===== config.mk =====
export PLATFORM = asap7
export DESIGN_NAME = kgp_input_capture_flat
export DESIGN_NICKNAME = d
export VERILOG_FILES = /design/src/rtl/kgp_input_capture_if.sv /design/src/rtl/kgp_input_capture.sv /design/src/flat_wrapper.sv
export SDC_FILE = /design/constraint.sdc
export NUM_CORES = 1
export LEC_CHECK = 0
export ABC_AREA = 1
export CAP_MARGIN = 15
export CORE_ASPECT_RATIO = 2
export CORE_MARGIN = 1
export CORE_UTILIZATION = 45
export CORNER = WC
export CTS_BUF_LIST = BUFx16f_ASAP7_75t_R
export DETAILED_ROUTE_END_ITERATION = 8
export DONT_BUFFER_PORTS = 1
export SYNTH_ARGS = -nofsm -noshare
export SYNTH_HDL_FRONTEND = slang
export SYNTH_SLANG_ARGS = --single-unit

===== constraint.sdc =====
# times in ps, capacitances in fF
create_clock -name clk -period 1130 [get_ports clk]
set_input_delay 226 -clock clk [delete_from_list [all_inputs] [get_ports clk]]
set_output_delay 226 -clock clk [all_outputs]
set_load 1 [all_outputs]

===== src/rtl/kgp_input_capture_if.sv =====
// rtl/kgp_input_capture_if.sv - core-side event read port and display register bus
// master = processor core, slave = capture peripheral.
interface kgp_input_capture_if #(
  parameter int NUM_BTN    = 1,
  parameter int ARR_W      = 5,
  parameter int FIFO_DEPTH = 4,
  parameter int OUT_W      = 13
);
  localparam int IDX_W = (NUM_BTN > 1) ? $clog2(NUM_BTN) : 1;
  localparam int ENT_W = IDX_W + ARR_W;
  localparam int CNT_W = $clog2(FIFO_DEPTH) + 1;

  logic             rd_en;
  logic [ENT_W-1:0] rd_data;
  logic             empty;
  logic             full;
  logic [CNT_W-1:0] count;
  logic             overflow;
  logic             clr_ovf;
  logic             out_we;
  logic [OUT_W-1:0] out_wdata;
  logic [OUT_W-1:0] out;

  modport master (
    output rd_en, clr_ovf, out_we, out_wdata,
    input  rd_data, empty, full, count, overflow, out
  );

  modport slave (
    input  rd_en, clr_ovf, out_we, out_wdata,
    output rd_data, empty, full, count, overflow, out
  );
endinterface


===== src/rtl/kgp_input_capture.sv =====
// rtl/kgp_input_capture.sv - debounced multi-button input capture with event FIFO
// Each stable button press snapshots the switch array into a show-ahead FIFO.
module kgp_input_capture #(
  parameter int NUM_BTN    = 1,
  parameter int ARR_W      = 5,
  parameter int DB_CYCLES  = 4,
  parameter int FIFO_DEPTH = 4,
  parameter int OUT_W      = 13
) (
  input  logic               clk,
  input  logic               rst,
  input  logic [NUM_BTN-1:0] button,
  input  logic [ARR_W-1:0]   array,
  kgp_input_capture_if.slave bus
);
  localparam int IDX_W = (NUM_BTN > 1) ? $clog2(NUM_BTN) : 1;
  localparam int ENT_W = IDX_W + ARR_W;
  localparam int AW    = $clog2(FIFO_DEPTH);
  localparam int CNT_W = AW + 1;
  localparam int DBW   = (DB_CYCLES > 1) ? $clog2(DB_CYCLES) : 1;

  logic [NUM_BTN-1:0] btn_s1, btn_s2;
  logic [ARR_W-1:0]   arr_s1, arr_s2;
  logic [NUM_BTN-1:0] stable, stable_d, rise;
  logic [DBW-1:0]     db_cnt [NUM_BTN];
  logic [NUM_BTN-1:0] pending, clr_mask;
  logic [ARR_W-1:0]   snap [NUM_BTN];

  logic               push_valid;
  logic [IDX_W-1:0]   push_idx;
  logic [ENT_W-1:0]   push_data;

  logic [ENT_W-1:0]   mem [FIFO_DEPTH];
  logic [AW-1:0]      wr_ptr, rd_ptr;
  logic [CNT_W-1:0]   count_q, count_nxt;
  logic               empty_q, full_q, ovf_q;
  logic [ENT_W-1:0]   hold_q, rd_data_w;
  logic [OUT_W-1:0]   out_q;
  logic               do_push, do_pop, drop;

  always_ff @(posedge clk or negedge rst) begin
    if (!rst) begin
      btn_s1 <= '0;
      btn_s2 <= '0;
      arr_s1 <= '0;
      arr_s2 <= '0;
    end else begin
      btn_s1 <= button;
      btn_s2 <= btn_s1;
      arr_s1 <= array;
      arr_s2 <= arr_s1;
    end
  end

  // A level change must persist DB_CYCLES consecutive cycles before stable follows it.
  always_ff @(posedge clk or negedge rst) begin
    if (!rst) begin
      stable   <= '0;
      stable_d <= '0;
      for (int i = 0; i < NUM_BTN; i++) db_cnt[i] <= '0;
    end else begin
      stable_d <= stable;
      for (int i = 0; i < NUM_BTN; i++) begin
        if (btn_s2[i] != stable[i]) begin
          if (db_cnt[i] == DBW'(DB_CYCLES - 1)) begin
            stable[i] <= ~stable[i];
            db_cnt[i] <= '0;
          end else begin
            db_cnt[i] <= db_cnt[i] + DBW'(1);
          end
        end else begin
          db_cnt[i] <= '0;
        end
      end
    end
  end

  assign rise = stable & ~stable_d;

  // Lowest pending index wins; the loop runs downward so the last hit is the lowest.
  always_comb begin
    push_valid = 1'b0;
    push_idx   = '0;
    clr_mask   = '0;
    for (int i = NUM_BTN - 1; i >= 0; i--) begin
      if (pending[i]) begin
        push_valid  = 1'b1;
        push_idx    = IDX_W'(i);
        clr_mask    = '0;
        clr_mask[i] = 1'b1;
      end
    end
  end

  assign push_data = {push_idx, snap[push_idx]};

  // A fresh press on the same cycle its previous event is pushed stays pending.
  always_ff @(posedge clk or negedge rst) begin
    if (!rst) begin
      pending <= '0;
      for (int i = 0; i < NUM_BTN; i++) snap[i] <= '0;
    end else begin
      pending <= (pending & ~clr_mask) | rise;
      for (int i = 0; i < NUM_BTN; i++) begin
        if (rise[i]) snap[i] <= arr_s2;
      end
    end
  end

  assign do_pop    = bus.rd_en & ~empty_q;
  assign do_push   = push_valid & (~full_q | do_pop);
  assign drop      = push_valid & full_q & ~do_pop;
  assign count_nxt = count_q + CNT_W'(do_push) - CNT_W'(do_pop);

  always_ff @(posedge clk) begin
    if (do_push) mem[wr_ptr] <= push_data;
  end

  always_ff @(posedge clk or negedge rst) begin
    if (!rst) begin
      wr_ptr  <= '0;
      rd_ptr  <= '0;
      count_q <= '0;
      empty_q <= 1'b1;
      full_q  <= 1'b0;
      hold_q  <= '0;
      ovf_q   <= 1'b0;
      out_q   <= '0;
    end else begin
      if (do_push) wr_ptr <= wr_ptr + AW'(1);
      if (do_pop)  rd_ptr <= rd_ptr + AW'(1);
      count_q <= count_nxt;
      empty_q <= (count_nxt == '0);
      full_q  <= (count_nxt == CNT_W'(FIFO_DEPTH));
      hold_q  <= rd_data_w;
      if (drop)             ovf_q <= 1'b1;
      else if (bus.clr_ovf) ovf_q <= 1'b0;
      if (bus.out_we) out_q <= bus.out_wdata;
    end
  end

  // While empty, present the last head value so the core sees a steady read port.
  assign rd_data_w    = empty_q ? hold_q : mem[rd_ptr];
  assign bus.rd_data  = rd_data_w;
  assign bus.empty    = empty_q;
  assign bus.full     = full_q;
  assign bus.count    = count_q;
  assign bus.overflow = ovf_q;
  assign bus.out      = out_q;
endmodule


===== src/flat_wrapper.sv =====
// flat-port wrapper written by rule: the top's interface ports become plain ports
module kgp_input_capture_flat 
#(
  parameter int NUM_BTN    = 1,
  parameter int ARR_W      = 5,
  parameter int DB_CYCLES  = 4,
  parameter int FIFO_DEPTH = 4,
  parameter int OUT_W      = 13
)
  (clk, rst, button, array, bus_rd_en, bus_clr_ovf, bus_out_we, bus_out_wdata, bus_rd_data, bus_empty, bus_full, bus_count, bus_overflow, bus_out);
  kgp_input_capture_if #(.NUM_BTN(NUM_BTN), .ARR_W(ARR_W), .FIFO_DEPTH(FIFO_DEPTH), .OUT_W(OUT_W)) bus_i ();
  input  logic clk;
  input  logic rst;
  input  logic [NUM_BTN-1:0] button;
  input  logic [ARR_W-1:0] array;
  input wire logic [$bits(bus_i.rd_en)-1:0] bus_rd_en;
  input wire logic [$bits(bus_i.clr_ovf)-1:0] bus_clr_ovf;
  input wire logic [$bits(bus_i.out_we)-1:0] bus_out_we;
  input wire logic [$bits(bus_i.out_wdata)-1:0] bus_out_wdata;
  output wire logic [$bits(bus_i.rd_data)-1:0] bus_rd_data;
  output wire logic [$bits(bus_i.empty)-1:0] bus_empty;
  output wire logic [$bits(bus_i.full)-1:0] bus_full;
  output wire logic [$bits(bus_i.count)-1:0] bus_count;
  output wire logic [$bits(bus_i.overflow)-1:0] bus_overflow;
  output wire logic [$bits(bus_i.out)-1:0] bus_out;
  assign bus_i.rd_en = bus_rd_en;
  assign bus_i.clr_ovf = bus_clr_ovf;
  assign bus_i.out_we = bus_out_we;
  assign bus_i.out_wdata = bus_out_wdata;
  assign bus_rd_data = bus_i.rd_data;
  assign bus_empty = bus_i.empty;
  assign bus_full = bus_i.full;
  assign bus_count = bus_i.count;
  assign bus_overflow = bus_i.overflow;
  assign bus_out = bus_i.out;
  kgp_input_capture #(.NUM_BTN(NUM_BTN), .ARR_W(ARR_W), .DB_CYCLES(DB_CYCLES), .FIFO_DEPTH(FIFO_DEPTH), .OUT_W(OUT_W)) u_core (.clk(clk), .rst(rst), .button(button), .array(array), .bus(bus_i));
endmodule

==> results of run 1 <==
## flip-flops by register name (all words and copies together), names as in the netlist
signal / cells
u_core.arr_s2: 5
u_core.btn_s2: 1
u_core.btn_s1: 1
u_core.stable: 1
u_core.db_cnt: 2
u_core.hold_q: 6
u_core.mem: 20
u_core.rd_ptr: 2
u_core.bus.empty: 1
u_core.pending: 1
u_core.bus.full: 1
u_core.bus.out: 13
u_core.arr_s1: 5
u_core.stable_d: 1
u_core.bus.overflow: 1
u_core.snap: 5
u_core.wr_ptr: 2
u_core.bus.count: 3
## per-stage QoR
stage | power [mW] | instances | setup slack, ps | hold WS, ps | area, um2
3_3_place_gp | 0.194 | 450 | 485 | 68.0 | 50.0
3_5_place_dp | 0.195 | 450 | 478 | 69.3 | 50.0
5_1_grt | 0.271 | 466 | 505 | 69.6 | 53.3
2_1_floorplan | 0.187 | 353 | 585 | 67.2 | 47.6
4_1_cts | 0.263 | 466 | 516 | 68.6 | 53.3
6_report | 0.261 | 466 | 518 | 67.8 | 53.3
## worst max-delay path by stage
stage | cells past startpoint | from | end | slack, ps
final | 5 | u_core.rd_ptr[0] | bus_rd_data[0] | 518
after global routing | 5 | u_core.rd_ptr[0] | bus_rd_data[1] | 505
after CTS | 5 | u_core.rd_ptr[0] | bus_rd_data[1] | 516
after detailed placement | 7 | bus_rd_en | u_core.bus.empty | 478
after global placement | 7 | bus_rd_en | u_core.bus.empty | 485
after floorplan | 7 | bus_rd_en | u_core.bus.empty | 585
## power by group
part | internal [mW] | switching (mW) | leakage (nW)
Combinational | 0.0425 | 0.0518 | 213
Clock | 0.0438 | 0.0238 | 68.2
Sequential | 0.0857 | 0.0129 | 180
## cells in the mapped netlist
master	n	area share [%]
AND2x2	13	2.5
AND3x1	1	0.19
AO21x1	44	8.5
AOI21x1	7	1.8
BUFx2	7	1.1
BUFx6f	2	0.64
DFFASRHQNx1	51	43
DFFHQNx1	20	13
FAx1	1	0.45
INVx1	53	5.1
INVx3	1	0.16
NAND2x1	22	4.2
NAND2x2	13	4.2
NAND3x1	1	0.35
NOR2x1	26	5.0
NOR2x2	3	0.96
OA21x2	6	1.3
OAI21x1	11	2.8
OR2x2	1	0.19
OR3x1	11	2.1
TIEHIx1	1	0.096
XOR2x2	8	2.8
## cell type report
type / count / share of cell area [%]
sequential: 71 / 47.2
multi-input combinational: 168 / 31.9
clock buffer: 9 / 5.42
tap: 104 / 5.69
inverter: 54 / 4.49
clock inverter: 7 / 0.739
tie: 51 / 4.19
timing repair buffer: 2 / 0.274
## critical path, delay by kind of cell (launching register included)
family	cells	cell delay, ps
AO/OA/AOI/OAI	3	116
buffers and inverters	2	123
flip-flops	1	77
## per-layer routing
| layer | vias up | part of all wire, % |
|---|---|---|
| M6 | 0 | 0 |
| M7 | - | 0 |
| M5 | 0 | 3.7 |
| M2 | 1324 | 32 |
| M4 | 30 | 8.6 |
| M3 | 88 | 56 |
| M1 | 984 | - |
## kinds of logic (layout without fill, tap and decap cells)
logic type / count (synthesis) / in the layout
other: 1 / 51
buffers and inverters: 63 / 72
flip-flops: 71 / 71
AND/OR/NAND/NOR: 91 / 91
AO/OA/AOI/OAI: 68 / 68
XOR/XNOR: 8 / 8
adder cells (fa/ha/maj): 1 / 1
==> qor.yml, run 1 <==
busiest_layer: "M3"
num-fill-cells: 506
rows: 52
synth_seq_cells: 71
cp.required_ps: 904
cp-start-kind: "register"
tns_ps: 0
wl_m4_um: 60
r2r-end: "u_core.bus.full"
cts_tree: "done"
synth_simple_gate_area_share_pct: 19.7
synth_cells: 303
drc: 0
status: "complete, no violations"
synth_comb_area_leader: "simple AND/OR/NAND/NOR gates"
detail_route.first_pass.iterations: 4
fin_util_pct: 53.6
die_x_um: 9.10
syn2layout_area_growth_pct: 17.3
skew_ps: 5.11
ioPinCount: 49
use_m3_pct: 14.3
grt_max_degree: 52
r2r_setup_slack_ps: 536
clock-sinks: 71
drive_gt1_share_pct: 16.6
grt_overflow_total: 0
critPathSlowestCell: "DFFASRHQNx1"
rsz0062_at_grt: "false"
path_common_cell: "AO21x1"
maxCapViolCount: 0
synth-compound-area-share_pct: 14.4
grt_use_m2_pct: 10.9
p_leak_nw: 461
min_to: "u_core.arr_s2[1]"
grt_usage_pct: 6.48
grtUsagem4_pct: 3.51
post_drt_via_cell_ratio: 5.21
worstMarginPinSlew_ps: 218
cts_resized: 0
drt-initial-drc-count: 38
wl_m3_um: 391
port_buffers: 0
slowest_delay_ps: 77
synthAdderAreaFrac_pct: 0.449
nets: 382
start_util_pct: 45.7
synth_area_um2: 45.4
finalCritPeriodShare_pct: 54.1
wl_per_cell_um: 1.50
seq_area_frac_synth_pct: 55.4
hold_depth: 1
gp_congestion: 0.545
crit_type: "reg -> out"
reg2reg_depth: 7
min_path_type: "reg -> reg"
tritoncts.num_buffers: 9
min_period_ps: 612
clock.fmax_mhz: 1630
min_from: "u_core.arr_s1[1]"
hpwl_um: 544
ir_drop_uv: 1150
antenna_cells: 0
setup_viol: 0
clkTransAtPathRegs_ps: 15
fp.dieArea_um2: 148
maxSlewHeadroom_pct: 31.8
cts_setup_buffers: 0
cts_root_buf: "BUFx16f"
wl_m2_um: 223
core_region_area_um2: 99.3
htreeDepth: 3
r2r-start: "u_core.bus.empty"
critical_path.cell_chain: "BUFx2 > INVx1 > AO21x1 > AO21x1 > AOI21x1"
syn_avg_cell_area_um2: 0.150
grt_pass1_wl_mm: 1.15
wirelength_um: 701
final_cell_mix: "INVx1 (56), DFFASRHQNx1 (51), TIEHIx1 (51)"
seq_area_um2: 25.2
final_common_cell: "INVx1"
synth_cell_type_count: 22
grt_pass1_vias: 2447
clkLatencyLatePin_ps: 65
cts.path.max_buffers: 2
multi_input_area_um2: 17.0
arrival_ps: 386
dieHeight_um: 16.2
drv_slew: 0
synthXorXnorAreaFrac_pct: 2.83
power.density_mw_per_mm2: 4900
critPathMaxFanout: 13
vias: 2426
hold_buffers: 0
cp-end-kind: "output port"
synth-warning-count: 1
hold_viol: 0
ant_nets: 0
(Power assumes the default switching activity.)
==> inputs of run 2 (changes only) <==
- ABC_AREA: 1 -> 0
- clock period: 1130 -> 620 ps (I/O delays scaled with it)
==> run 2 against run 1 <==
Sequential cell count stayed put. Largest power group unchanged. Area after synthesis is 5.2% lower. Critical path depth is 1 lower. Clock-buffer cell count stayed put. Non-clock buffer count stayed put. Clock power is 82% higher. Combinational power is 46% higher. Synthesized cell count is 9.9% lower. First-iteration DRC count is 42% lower. Total power is 75% higher. Die area is 4.3% lower.
==> qor.yml, run 2 <==
status: "complete, no violations"
finalCritPeriodShare_pct: 88.6
gp_congestion: 0.529
syn2layout_area_growth_pct: 17.9
drive_gt1_share_pct: 20.8
wirelength_um: 643
clock-sinks: 71
critPathMaxFanout: 21
p_clk_share_pct: 27.1
synth_top_area_share_pct: 44.9
hpwl_um: 502
grt_pass1_wl_mm: 1.05
worstMarginPinSlew_ps: 250
num-fill-cells: 487
drc: 0
clkTransAtPathRegs_ps: 14
ys.flop_type: "DFFASRHQNx1"
tritoncts.num_buffers: 9
cp-start-kind: "register"
cp-end-kind: "output port"
min_path_type: "in -> async"
hold_buffers: 0
nets: 352
wl_m4_um: 55
dieHeight_um: 15.8
setup_viol: 0
cts_resized: 0
seq_power_share_pct: 42.7
grt_usage_pct: 6.10
switchingPower_mw: 0.141
clkLatencyLatePin_ps: 64
drv_slew: 0
antenna_cells: 0
power.density_mw_per_mm2: 8990
largest_register: "u_core.mem"
synth.area.top_cells: "DFFASRHQNx1 (45%), DFFHQNx1 (14%), AOI21x1 (6.0%)"
detail_route.first_pass.iterations: 4
htreeDepth: 3
grt_overflow_total: 0
fp.dieArea_um2: 141
setup_slack_ps: 70.5
syn_avg_cell_area_um2: 0.158
ant_nets: 0
rsz0062_at_grt: "false"
synth-warning-count: 1
arrival_ps: 425
drt-initial-drc-count: 22
combPwrFrac_pct: 30.2
final_cell_mix: "INVx1 (51), DFFASRHQNx1 (51), TIEHIx1 (51)"
cp.required_ps: 496
p_int_mw: 0.315
yosysMostFrequentCell: "DFFASRHQNx1"
maxCapViolCount: 0
synth_cell_type_count: 28
swShare_pct: 30.9
crit_type: "reg -> out"
wl_m2_um: 191
core_region_area_um2: 92.6
synth_area_leader_cell: "DFFASRHQNx1"
maxSlewHeadroom_pct: 21.8
cts_root_buf: "BUFx16f"
clock.fmax_mhz: 1820
synth_cells: 273
tns_ps: 0
place_ws_ps: 139
p_leak_nw: 440
grt_max_degree: 52
synthArstFlopShare_pct: 71.8
rows: 50
wl_m3_um: 358
post_drt_via_cell_ratio: 5.28
skew_ps: 4.11
synth_common_cells: "DFFASRHQNx1 (51), INVx1 (50), AOI21x1 (22)"
cts_tree: "done"
port_buffers: 0
ioPinCount: 49
min_period_ps: 549
synth_area_um2: 43.1
ir_drop_uv: 2110
largest_reg_flops: 20
hold_viol: 0
start_util_pct: 46.5
synth_seq_cells: 71
vias: 2282
cts.path.max_buffers: 2
seq_area_frac_synth_pct: 58.4
wl_per_cell_um: 1.49
die_x_um: 8.92
cts_setup_buffers: 0
grt_pass1_vias: 2292
[run 2: cell count changes in the layout (fill, tap and decap cells not counted), sizes merged, moves of 8 or more]
cell	previous run	this run
OA211	0	10
AO21	44	13
XNOR2	0	8
AOI21	7	22
NAND2	35	18
NOR2	29	15
AND3	1	9
OAI21	11	0
[run 2: worst paths after layout]
check / startpoint / to / slack (ps) / depth (start not counted)
max in group asynchronous: rst / u_core.bus.empty / 566 / 0
min in group clk: button / u_core.btn_s1 / 36 / 0
min: rst / u_core.bus.empty / 17 / 0
max: u_core.rd_ptr[0] / bus_rd_data[1] / 71 / 4
min reg2reg: u_core.arr_s1[1] / u_core.arr_s2[1] / 66 / 1
max reg2reg: u_core.bus.empty / u_core.bus.empty / 177 / 7
[run 2: critical path: stages, from the launching register on]
cell,delay [ps]
DFFASRHQNx1,187
NAND2x1,29
OA211x2,64
OR3x1,46
OA21x2,31
[run 2: area by class of cell]
type | instances | area (um2) | share of cell area, %
Tap cell | 100 | 2.92 | 5.75
Multi-Input combinational cell | 141 | 14.8 | 29.1
Clock inverter | 7 | 0.408 | 0.804
Tie cell | 51 | 2.23 | 4.40
Inverter | 51 | 2.25 | 4.42
Sequential cell | 71 | 25.2 | 49.6
Clock buffer | 9 | 2.89 | 5.69
Timing Repair Buffer | 2 | 0.146 | 0.287
[run 2: metrics by stage]
| step | hold slack (ps) | util, % | std cells | cell area, um2 | total power, mW |
|---|---|---|---|---|---|
| after floorplan | 67.2 | - | 323 | 45.2 | 0.324 |
| after global placement | 67.3 | 51.3 | 416 | 47.5 | 0.334 |
| after detailed placement | 68.7 | 51.3 | 416 | 47.5 | 0.336 |
| after CTS | 16.1 | 54.8 | 432 | 50.8 | 0.460 |
| after global routing | 13.9 | 54.8 | 432 | 50.8 | 0.473 |
| final | 17.4 | 54.8 | 432 | 50.8 | 0.456 |
[run 2: power groups by stage]
stage	logic [mW]	clock network, mW	registers [mW]
final	0.138	0.123	0.195
after global routing	0.146	0.129	0.198
after CTS	0.139	0.125	0.196
after detailed placement	0.139	0	0.197
after global placement	0.137	0	0.197
after floorplan	0.140	0	0.184
[run 2: per-layer routing]
metal | part of all wire, % | track usage (%) | vias up
M1 | - | - | 914
M6 | 0 | 0 | 0
M3 | 56 | 13.6 | 97
M4 | 8.6 | 3.45 | 32
M5 | 5.8 | 3.33 | 0
M2 | 30 | 9.35 | 1239
M7 | 0 | 0 | -
[run 2: cells by family (layout without fill, tap and decap cells)]
group           after synthesis  count (layout)  share of synthesized area (%)
fa+ha+maj                     1               1                          0.474
xor+xnor                     10              10                           3.76
compound gates               57              57                           14.3
flops                        71              71                           58.4
simple gates                 73              73                           15.7
other cells                   1              51                          0.102
buf+inv                      60              69                           7.18
